==> config.mk <==
export PLATFORM = ihp-sg13g2
export DESIGN_NAME = stopwatch_counter
export DESIGN_NICKNAME = d
export VERILOG_FILES = /design/src/rtl/stopwatch_pkg.sv /design/src/rtl/stopwatch_counter_bcd_digit.sv /design/src/rtl/stopwatch_counter.sv
export SDC_FILE = /design/constraint.sdc
export NUM_CORES = 1
export LEC_CHECK = 0
export BUFFER_PORTS_ARGS = -buffer_cell sg13g2_buf_4
export CAP_MARGIN = 20
export CORE_ASPECT_RATIO = 1.4
export CORE_MARGIN = 24
export CORE_UTILIZATION = 55
export DETAILED_ROUTE_END_ITERATION = 10
export PLACE_DENSITY = 0.81
export SYNTH_ARGS = -nofsm -noshare
export SYNTH_HDL_FRONTEND = slang
export SYNTH_HIERARCHICAL = 1
export SYNTH_SLANG_ARGS = --single-unit
==> constraint.sdc <==
create_clock -name clk -period 5.6 [get_ports clk]
set_clock_uncertainty 0.05 [all_clocks]
set_input_delay 1.68 -clock clk [delete_from_list [all_inputs] [get_ports clk]]
set_output_delay 1.68 -clock clk [all_outputs]
set_load 0.1 [all_outputs]
==> src/rtl/stopwatch_pkg.sv <==
// Shared types and constants for the stopwatch counter: FSM states, BCD digit
// and MM:SS word types, and per-digit modulus limits.
package stopwatch_pkg;

    typedef enum logic [1:0] {
        ST_IDLE  = 2'd0,
        ST_RUN   = 2'd1,
        ST_PAUSE = 2'd2,
        ST_DONE  = 2'd3
    } sw_state_t;

    typedef logic [3:0]  bcd_digit_t;
    typedef logic [15:0] mmss_t;

    localparam bcd_digit_t DIGIT_MAX_UNITS = 4'd9;
    localparam bcd_digit_t DIGIT_MAX_TENS  = 4'd5;

    function automatic logic mmss_is_zero(input mmss_t value);
        return (value == 16'h0000);
    endfunction

endpackage

==> src/rtl/stopwatch_counter_bcd_digit.sv <==
// One modulo-(MAX+1) BCD digit: advances on i_en, wraps to zero after MAX and
// raises o_carry in the same cycle so the next digit can advance.
module bcd_digit
    import stopwatch_pkg::*;
#(
    parameter bcd_digit_t MAX = DIGIT_MAX_UNITS
) (
    input  logic       i_clk,
    input  logic       i_rst,
    input  logic       i_clr,
    input  logic       i_en,
    output bcd_digit_t o_q,
    output logic       o_carry
);

    bcd_digit_t r_q;

    always_ff @(posedge i_clk) begin
        if (i_rst || i_clr) begin
            r_q <= '0;
        end else if (i_en) begin
            r_q <= (r_q == MAX) ? bcd_digit_t'(0) : r_q + 4'd1;
        end
    end

    assign o_q     = r_q;
    assign o_carry = i_en && (r_q == MAX);

endmodule

==> src/rtl/stopwatch_counter.sv <==
// BCD MM:SS stopwatch with run/pause, limit compare via external comparator.
// Optional lap capture compiled in with `define STOPWATCH_LAP_EN.
module stopwatch_counter
    import stopwatch_pkg::*;
#(
    parameter int CLK_DIV = 50000000
) (
    input  logic        clk,
    input  logic        rst,
    input  logic        start_stop,
    input  logic        clear,
    input  logic        limit_load,
    input  logic [15:0] limit_in,
    input  logic        cmp_ge,
    output logic [15:0] count,
    output logic [15:0] limit,
    output logic        running,
    output logic        done,
    output logic        alarm
`ifdef STOPWATCH_LAP_EN
    ,
    input  logic        lap,
    output logic [15:0] lap_time
`endif
);

    localparam int PRESC_W = $clog2(CLK_DIV);
    localparam logic [PRESC_W-1:0] PRESC_MAX = PRESC_W'(CLK_DIV - 1);

    sw_state_t           r_state;
    sw_state_t           w_state_nxt;
    logic [PRESC_W-1:0]  r_presc;
    logic [PRESC_W-1:0]  w_presc_nxt;
    mmss_t               r_limit;
    logic                r_done;
    logic                w_cmp_hit;
    logic                w_tick;
    logic [4:0]          w_carry;
    mmss_t               w_count;
    logic                w_unused_wrap;

    // Compare only counts while running; a zero limit means free-running.
    assign w_cmp_hit = (r_state == ST_RUN) && cmp_ge && !mmss_is_zero(r_limit);

    always_comb begin
        w_state_nxt = r_state;
        w_presc_nxt = '0;
        w_tick      = 1'b0;
        if (clear) begin
            w_state_nxt = ST_IDLE;
        end else begin
            case (r_state)
                ST_IDLE: begin
                    if (start_stop) w_state_nxt = ST_RUN;
                end
                ST_RUN: begin
                    if (w_cmp_hit) begin
                        w_state_nxt = ST_DONE;
                    end else begin
                        if (start_stop) w_state_nxt = ST_PAUSE;
                        if (r_presc == PRESC_MAX) begin
                            w_tick = 1'b1;
                        end else begin
                            w_presc_nxt = r_presc + 1'b1;
                        end
                    end
                end
                ST_PAUSE: begin
                    w_presc_nxt = r_presc;
                    if (start_stop) w_state_nxt = ST_RUN;
                end
                ST_DONE: begin
                    w_state_nxt = ST_DONE;
                end
                default: begin
                    w_state_nxt = ST_IDLE;
                end
            endcase
        end
    end

    always_ff @(posedge clk) begin
        if (rst) begin
            r_state <= ST_IDLE;
            r_presc <= '0;
            r_done  <= 1'b0;
        end else begin
            r_state <= w_state_nxt;
            r_presc <= w_presc_nxt;
            r_done  <= (r_state != ST_DONE) && (w_state_nxt == ST_DONE);
        end
    end

    always_ff @(posedge clk) begin
        if (rst) begin
            r_limit <= '0;
        end else if (limit_load && !clear &&
                     ((r_state == ST_IDLE) || (r_state == ST_DONE))) begin
            r_limit <= limit_in;
        end
    end

    // Digit chain, least significant first: ss units, ss tens, mm units, mm tens.
    assign w_carry[0] = w_tick;

    bcd_digit #(.MAX(DIGIT_MAX_UNITS)) u_sec_units (
        .i_clk(clk), .i_rst(rst), .i_clr(clear), .i_en(w_carry[0]),
        .o_q(w_count[3:0]), .o_carry(w_carry[1])
    );

    bcd_digit #(.MAX(DIGIT_MAX_TENS)) u_sec_tens (
        .i_clk(clk), .i_rst(rst), .i_clr(clear), .i_en(w_carry[1]),
        .o_q(w_count[7:4]), .o_carry(w_carry[2])
    );

    bcd_digit #(.MAX(DIGIT_MAX_UNITS)) u_min_units (
        .i_clk(clk), .i_rst(rst), .i_clr(clear), .i_en(w_carry[2]),
        .o_q(w_count[11:8]), .o_carry(w_carry[3])
    );

    bcd_digit #(.MAX(DIGIT_MAX_TENS)) u_min_tens (
        .i_clk(clk), .i_rst(rst), .i_clr(clear), .i_en(w_carry[3]),
        .o_q(w_count[15:12]), .o_carry(w_carry[4])
    );

    // Rollover past 59:59 needs no extra action: every digit wraps on its own.
    assign w_unused_wrap = w_carry[4];

`ifdef STOPWATCH_LAP_EN
    mmss_t r_lap_time;

    always_ff @(posedge clk) begin
        if (rst || clear) begin
            r_lap_time <= '0;
        end else if (lap && ((r_state == ST_RUN) || (r_state == ST_PAUSE))) begin
            r_lap_time <= w_count;
        end
    end

    assign lap_time = r_lap_time;
`endif

    assign count   = w_count;
    assign limit   = r_limit;
    assign running = (r_state == ST_RUN);
    assign alarm   = (r_state == ST_DONE);
    assign done    = r_done;

endmodule

After elaboration in Yosys (flattened, before gate mapping)
Index checks and enable logic that the tools add are counted.

word-level totals
  register bits = 61
  word-level logic and storage cells = 55

operators by class
  add/sub/neg operators = 5
  equal/unequal tests = 10
  muxes and demuxes = 16
  reduce and logical (&&, ||, !) cells = 16

operators by type and width
  kind                                                 number
  two-way mux 26 bit                                   2
  one-hot mux 26 bit (2 select lines)                  1
  adder 26 x 1 -> 26 bit, second input constant        1
  equality test 26 bit, second input constant          1
  adder 4 x 1 -> 4 bit, second input constant          4
  logical NOT 16 bit                                   1
  two-way mux 4 bit                                    4
  equality test 4 x 3 -> 1 bit, second input constant  2
  equality test 4 bit, second input constant           2
  logical AND 1 bit                                    8
  two-way mux 2 bit                                    4
  equality test 2 bit, second input constant           3
  one-hot mux 2 bit (3 select lines)                   1
  two-way mux 1 bit                                    4
  OR reduction 2 bit                                   2
  equality test 2 x 1 -> 1 bit, second input constant  1
  logical NOT 1 bit                                    2
  logical NOT 2 bit                                    1
  logical OR 1 bit                                     2
  != test 2 bit, second input constant                 1

Longest topological paths before layout
Gate-level depths: netlist of the first run.

  depth after elaboration = 9
  gate-level depth with buffers = 15
  mapped depth without buffers = 14

Hierarchy
Netlist of the first run, hierarchy kept.

modules (own cells, without submodules)
  module                        instances  cells an instance  area each (um^2)  seq. area each (um^2)
  stopwatch_counter             1          287                4,488.6           2,204.5
  bcd_digit at u_min_units ...  2          23                 386.4             196.0
  bcd_digit at u_min_tens ...   2          18                 377.4             196.0

Worst setup path before layout of the first run
Ideal clock, no wire load.

  kind = input -> register
  from = input port cmp_ge
  to = register u_min_tens.r_q[3], in the netlist u_min_tens/o_q[3]
  setup time = 0.129 ns
  data arrival time = 3.498 ns
  path slack = 1.923 ns
  cell stages on the path = 12
  path buffers = 0
  cells stage by stage = a21oi_1 inv_1 nor4_1 nand2_2 nor3_1 nand2_2 nor4_2 nand2_2 nor3_1 nand4_1 xor2_1 nor3_2

on the way
  cells in the longest elaborated chain, start to end = 8

RTL lines
  what                             RTL line                           source
  start: declaration               stopwatch_counter.sv:14            input logic cmp_ge,
  logical AND 1 bit (2 in series)  stopwatch_counter.sv:43            assign w_cmp_hit = (r_state == ST_RUN) && cmp_ge && !mmss_is_zero(r_limit);
  two-way mux 1 bit                stopwatch_counter.sv:57            if (w_cmp_hit) begin
  two-way mux 1 bit                stopwatch_counter.sv:52            case (r_state)
  two-way mux 1 bit                stopwatch_counter.sv:49            if (clear) begin
  net w_carry[0]                   stopwatch_counter.sv:38            logic [4:0] w_carry;
  logical AND 1 bit                stopwatch_counter_bcd_digit.sv:27  assign o_carry = i_en && (r_q == MAX);
  net w_carry[1]                   stopwatch_counter.sv:38
  logical AND 1 bit                stopwatch_counter_bcd_digit.sv:27
  net w_carry[2]                   stopwatch_counter.sv:38
  logical AND 1 bit                stopwatch_counter_bcd_digit.sv:27
  net w_carry[3]                   stopwatch_counter.sv:38
  end signal: assignment           stopwatch_counter_bcd_digit.sv:22  r_q <= (r_q == MAX) ? bcd_digit_t'(0) : r_q + 4'd1;
  end: declaration                 stopwatch_counter_bcd_digit.sv:16  bcd_digit_t r_q;

The timed path passes the listed nets, and every way through them passes these cells.
A chain may end at the register's enable or synchronous reset.

Worst setup path after layout of the first run
Ends and elaborated chain as after synthesis.

==> results of run 1 <==
-- routing by layer --
metal	share of wire, %	routed length, microns	up-vias
Metal2	60	7380	1395
Metal3	35	4240	115
Metal5	0.34	42	-
Metal4	5.0	616	4
Metal1	-	-	1562
-- synth_stat cells, drive strengths merged --
| library cell | instances |
|---|---|
| buf | 14 |
| a22oi | 8 |
| nor2 | 19 |
| or2 | 2 |
| nand3b | 2 |
| xnor2 | 10 |
| a21o | 3 |
| nor4 | 24 |
| xor2 | 12 |
| nor3 | 16 |
| mux2 | 1 |
| a221oi | 3 |
| and2 | 10 |
| nand4 | 15 |
| nand2b | 12 |
| inv | 15 |
| and4 | 3 |
| nand2 | 58 |
| nor2b | 1 |
| tiehi | 5 |
| dfrbpq | 61 |
| nand3 | 16 |
| a21oi | 39 |
| or4 | 1 |
| o21ai | 19 |
-- worst register-to-register path: stages (launching register included) --
cell	delay, ps
sg13g2_dfrbpq_1	200
sg13g2_nor4_1	210
sg13g2_nand4_1	430
sg13g2_a21oi_1	290
sg13g2_inv_1	70
sg13g2_nor4_1	310
sg13g2_nand2_2	150
sg13g2_nor3_1	260
sg13g2_nand2_2	120
sg13g2_nor4_2	250
sg13g2_nand2_2	160
sg13g2_nor3_1	320
sg13g2_nand4_1	190
sg13g2_xor2_1	150
sg13g2_nor3_2	80
-- kinds of logic (layout without fill, tap and decap cells) --
family | count (synthesis) | count (layout) | synth area share, %
simple gates | 179 | 179 | 28.5
xor+xnor | 22 | 22 | 5.31
other cells | 5 | 61 | 0.603
mux | 1 | 1 | 0.302
buf+inv | 29 | 108 | 4.01
compound gates | 72 | 72 | 11.6
flops | 61 | 61 | 49.7
-- power by group --
| part | switching, mW | internal [mW] |
|---|---|---|
| combinational | 0.0424 | 0.0186 |
| sequential | 0.00326 | 0.597 |
| clock | 0.121 | 0.216 |
-- through the flow --
step                      power, mW  util (%)
after detailed placement      0.666      67.4
final                         0.999      71.2
after global placement        0.665      67.4
after floorplan               0.644         -
after global routing           1.03      71.2
after CTS                      1.01      71.2
-- final timing paths --
path	end	slack [ps]	startpoint
hold / removal	r_presc[25]	250	r_presc[25]
hold reg to reg	r_presc[25]	250	r_presc[25]
setup reg to reg	u_min_tens/o_q[3]	2240	limit[1]
setup / recovery	u_min_tens/o_q[3]	1780	cmp_ge
-- state kept, by name, indices dropped and copies added, names as in the netlist --
| signal | count |
|---|---|
| u_min_units/o_q | 4 |
| u_min_tens/o_q | 4 |
| limit | 16 |
| done | 1 |
| u_sec_tens/o_q | 4 |
| r_state | 2 |
| r_presc | 26 |
| u_sec_units/o_q | 4 |
-- layout make-up --
| type | instances | area [sq um] |
|---|---|---|
| tie cells | 61 | 443 |
| flip-flops and latches | 61 | 2990 |
| inverters | 15 | 81.6 |
| multi-input cells | 274 | 2750 |
| fillers | 516 | 3080 |
| clock inverters | 3 | 16.3 |
| repair buffers | 73 | 936 |
| clock buffers | 17 | 392 |
==> flow_summary.toml, run 1 <==
[status]
run_status = "finished with violations"
failing_checks = "fanout limit"

[global_route]
grt_pass1_wl_mm = 19.2
grt_overflow = 0
antenna_found_initial = 0
global_route.usage.metal4_pct = 0.0994
gr-max-usage-layer = "Metal2"
use_metal3_pct = 8.91
grtUsageTotal_pct = 7.54
metal2_usage_pct = 22.8
grt_start_max_net_pins = 17
via_count_of_the_first_global_routing_pass = 2873

[final_layout]
layout.cell_area.non_filler_sq_um = 7610
layout.cells.non_filler = 504
antenna_diode_instance_count = 0
final_layout_size_suffix_gt1_share_pct = 18.3
final_cell_mix = "61 x sg13g2_dfrbpq_1, 61 x sg13g2_tiehi, 57 x sg13g2_buf_4"
fin_nets = 525
area_delta_synth_final_pct = 26.4

[critical_path]
path_class = "in2reg"
crit_family = "simple AND/OR/NAND/NOR gates"
crit_start_category = "primary input"
crit_fanout = 8
timing.critical_path.depth = 13
crit_required_ps = 5750
crit_chain = "buf_4 -> a21oi_1 -> inv_1 -> nor4_1 -> nand2_2 -> nor3_1 -> nand2_2 -> nor4_2 -> nand2_2 -> nor3_1 -> nand4_1 -> xor2_1 -> nor3_2"
cell_type_with_the_highest_occurrence_count_on_the_critical_path = "sg13g2_nand2_2"
critPathBufInv = 2
cpMaxStageDelayCell = "sg13g2_nor3_1"
critPathCaptureType = "register"
max_stage_delay_on_crit_path_ps = 320
worstPathArrival_ps = 3980
timing.reg2reg.worst_path_depth = 14

[clocking]
cts_sinks = 61
clock_latency_at_the_later_pin_of_the_worst_skew_pair_ps = 330
postCtsSetupBuffers = 0
tritoncts = "done"
cts_inserted_buffers = 17
clk_path_buf_depth = 2
maximum_level_of_the_cts_h_tree = 4
cts_repair_resized_insts = 0
clock_tree.root_cell = "sg13g2_buf_4"
cts.reportedPaths.clkPinSlew_ps = 30
cts.hold.buffers_added = 0

[placement]
dpl_cell_area_sq_um = 7200
dp_cells = 484
hpwlAfterDp_mm = 9.51
preCtsSetupSlack_ps = 1490
io_buffer_count = 56
place_congestion = 0.515

[die]
initial_core_utilization_pct = 56.3
core.rowCount = 32
core_area_sq_um = 10700
boundaryPins = 57
die_width_microns = 136
die_h_microns = 172
num_tap_cells = 0
die-area_sq_um = 23400

[power]
cellLeakagePower_nw = 232
ir_worst_vdd_uv = 1020
power.density_nw_per_um2 = 131

[synthesis]
netlist_top_cells_area = "sg13g2_dfrbpq_1 50%, sg13g2_nand2_1 6.4%, sg13g2_a21oi_1 5.7%"
synthesis.yosys.warnings = 7
yosysTopAreaCellShare_pct = 49.7
synth.yosys.seq_area_share_pct = 49.7
synth_area_per_cell_sq_um = 16.3
post_synth_num_cell_types = 34
post-synth-top-area-cell = "sg13g2_dfrbpq_1"
post_synthesis_cell_count = 369
post_synth_instance_area_sq_um = 6020
synth.ff_latch_count = 61

[timing]
max_fanout_violation_count = 1
hold_slack_ps = 247
setup_tns_ps = 0
max_slew.worst_pin.slew_ps = 494
slew_viol_final = 0
timing.fmax_mhz = 261
finalCriticalPeriod_ps = 3820
worst_slew_margin_rel_pct = 80.3
final_number_of_setup_violating_endpoints = 0
final_critical_path_setup_slack_ps = 1780
unrepaired_setup_endpoints_after_global_routing = "false"
finalHoldViolations = 0
post_route_fraction_of_the_period_consumed_by_the_critical_path_pct = 68.3

[routing]
detailedRoute.firstPassIterationCount = 6
remaining_drc_errors = 0
vias_per_cell = 6.10
detailedRoute.firstIterationViolations = 336
ant_nets = 0
avgRoutedWirePerCell_microns = 24.4
vias = 3076
totalWireLength_mm = 12.3

[min_path]
min_path_cells = 2
hp-class = "reg2reg"

[run]
max-cap-violations = 0
(Power assumes the default switching activity.)
==> inputs of run 2 (changes only) <==
- ABC_AREA: default -> 1
- CORE_UTILIZATION: 55 -> 51
- PLACE_DENSITY: 0.81 -> 0.8
- clock period: 5.6 -> 3.3 ns (I/O delays scaled with it)
==> run 2 against run 1 <==
Net effect:
- the flow still finishes with violations (fanout limit)
- die area grew 1.6%
- final cell count grew 0.99%
- synthesized cell count is 1.1% higher
- flip-flop and latch count unchanged
- global-route usage is 1.2 points lower
- utilization decreased by 3.0 points
- combinational power increased by 110%
- worst setup slack got worse by 970 ps
- final area fell by 3.2%
- critical path type is now reg2reg
- largest cell class unchanged
- largest power group unchanged
==> flow_summary.toml, run 2 <==
[min_path]
hp-class = "reg2reg"

[critical_path]
crit_required_ps = 3470
critPathCaptureType = "register"
crit_start_category = "register"
path_class = "reg2reg"
worstPathArrival_ps = 2660
crit_fanout = 5

[timing]
timing.fmax_mhz = 401
worst_slew_margin_rel_pct = 87.3
max_fanout_violation_count = 1
final_number_of_setup_violating_endpoints = 0
finalCriticalPeriod_ps = 2490
finalHoldViolations = 0
post_route_fraction_of_the_period_consumed_by_the_critical_path_pct = 75.6
unrepaired_setup_endpoints_after_global_routing = "false"
setup_tns_ps = 0
max_slew.worst_pin.slew_ps = 318
slew_viol_final = 0

[routing]
detailedRoute.firstIterationViolations = 120
vias_per_cell = 5.16
totalWireLength_mm = 10.3
remaining_drc_errors = 0
vias = 2628
detailedRoute.firstPassIterationCount = 4
ant_nets = 0
avgRoutedWirePerCell_microns = 20.2

[final_layout]
largest-register = "r_presc"
layout.area.seq_sq_um = 2990
final_layout_size_suffix_gt1_share_pct = 22.0
num-fill-cells = 537
antenna_diode_instance_count = 0
layout.cell_area.non_filler_sq_um = 7360
postLayoutCoreUtil_pct = 68.2
flip_flop_count_of_the_largest_register_after_layout = 26
area_delta_synth_final_pct = 29.0
final_cell_mix = "61 x sg13g2_dfrbpq_1, 61 x sg13g2_tiehi, 57 x sg13g2_buf_4"
multiInputGateArea_sq_um = 2320
fin_nets = 530

[clocking]
maximum_level_of_the_cts_h_tree = 4
cts_repair_resized_insts = 0
clock_tree.root_cell = "sg13g2_buf_4"
cts_inserted_buffers = 17
clk_path_buf_depth = 2
cts_sinks = 61
cts.reportedPaths.clkPinSlew_ps = 30
postCtsSetupBuffers = 0
cts.hold.buffers_added = 0
clock_latency_at_the_later_pin_of_the_worst_skew_pair_ps = 330
tritoncts = "done"

[run]
max-cap-violations = 0

[power]
p_seq_share_pct = 59.3
ir_worst_vdd_uv = 2730
power.internal_mw = 1.42
power.density_nw_per_um2 = 234
design_power_mw = 1.73
clock_share_of_power_pct = 33.3
cellLeakagePower_nw = 258
switching_share_pct = 17.5
combPwrFrac_pct = 7.4
net_sw_power_mw = 0.303

[placement]
place_congestion = 0.497
io_buffer_count = 56
dpl_cell_area_sq_um = 6950
hpwlAfterDp_mm = 8.52

[die]
core.rowCount = 32
boundaryPins = 57
die_h_microns = 173
die_width_microns = 137
initial_core_utilization_pct = 52.8
core_area_sq_um = 10800
die-area_sq_um = 23800
num_tap_cells = 0

[global_route]
antenna_found_initial = 0
grtUsageTotal_pct = 6.31
grt_start_max_net_pins = 17
grt_overflow = 0
via_count_of_the_first_global_routing_pass = 2742
grt_pass1_wl_mm = 16.9

[synthesis]
synth_area_per_cell_sq_um = 15.3
post_synth_instance_area_sq_um = 5710
synthesis.yosys.warnings = 7
post_synthesis_cell_count = 373

[status]
failing_checks = "fanout limit"
run_status = "finished with violations"
[run 2: critical path: stages, from the launching register on]
cell	delay [ps]
sg13g2_dfrbpq_1	200
sg13g2_nand2_1	80
sg13g2_inv_1	40
sg13g2_and3_1	120
sg13g2_nand2_1	110
sg13g2_nor4_1	160
sg13g2_nand2_1	130
sg13g2_nor3_1	220
sg13g2_nand2_2	120
sg13g2_nor4_2	170
sg13g2_nand2_2	130
sg13g2_nor2_1	150
sg13g2_nand2_2	100
sg13g2_nor4_2	170
sg13g2_nand2_2	120
sg13g2_nor2b_2	110
sg13g2_nand3_1	100
sg13g2_nand2_1	60
sg13g2_nor2b_2	30
[run 2: final cells by class]
type	instances	share of cell area, %
Clock inverter	3	0.222
Sequential cell	61	40.6
Multi-Input combinational cell	244	31.5
Tie cell	61	6.01
Timing Repair Buffer	69	12.3
Clock buffer	17	5.32
Inverter	54	4.04
[run 2: metrics by stage]
| step | hold WS (ps) | cells | worst slack, ps |
|---|---|---|---|
| global placement | 225 | 489 | 565 |
| finish | 240 | 509 | 806 |
| floorplan | 214 | 429 | 582 |
| CTS | 245 | 509 | 799 |
| detailed placement | 237 | 489 | 475 |
| global route | 270 | 509 | 482 |
[run 2: power groups by stage]
stage	clock, mW	combinational (mW)	sequential [mW]
finish	0.574	0.128	1.02
global route	0.613	0.139	1.02
CTS	0.584	0.128	1.02
detailed placement	0	0.128	1.03
global placement	0	0.127	1.03
floorplan	0	0.0381	1.08
[run 2: worst paths after layout]
path	start	end	slack [ps]	cells after the start
max	r_presc[20]	u_min_tens/o_q[3]	810	18
max reg2reg	r_presc[20]	u_min_tens/o_q[3]	810	18
min reg2reg	r_presc[22]	r_presc[22]	240	2
min	r_presc[22]	r_presc[22]	240	2
[run 2: layer usage]
| metal | vias to the layer above | GRT usage [%] | wire length (microns) |
|---|---|---|---|
| Metal5 | - | 0 | 0 |
| Metal4 | 0 | 0.133 | 341 |
| Metal3 | 44 | 7.67 | 3460 |
| Metal2 | 1101 | 18.8 | 6480 |
| Metal1 | 1483 | - | - |
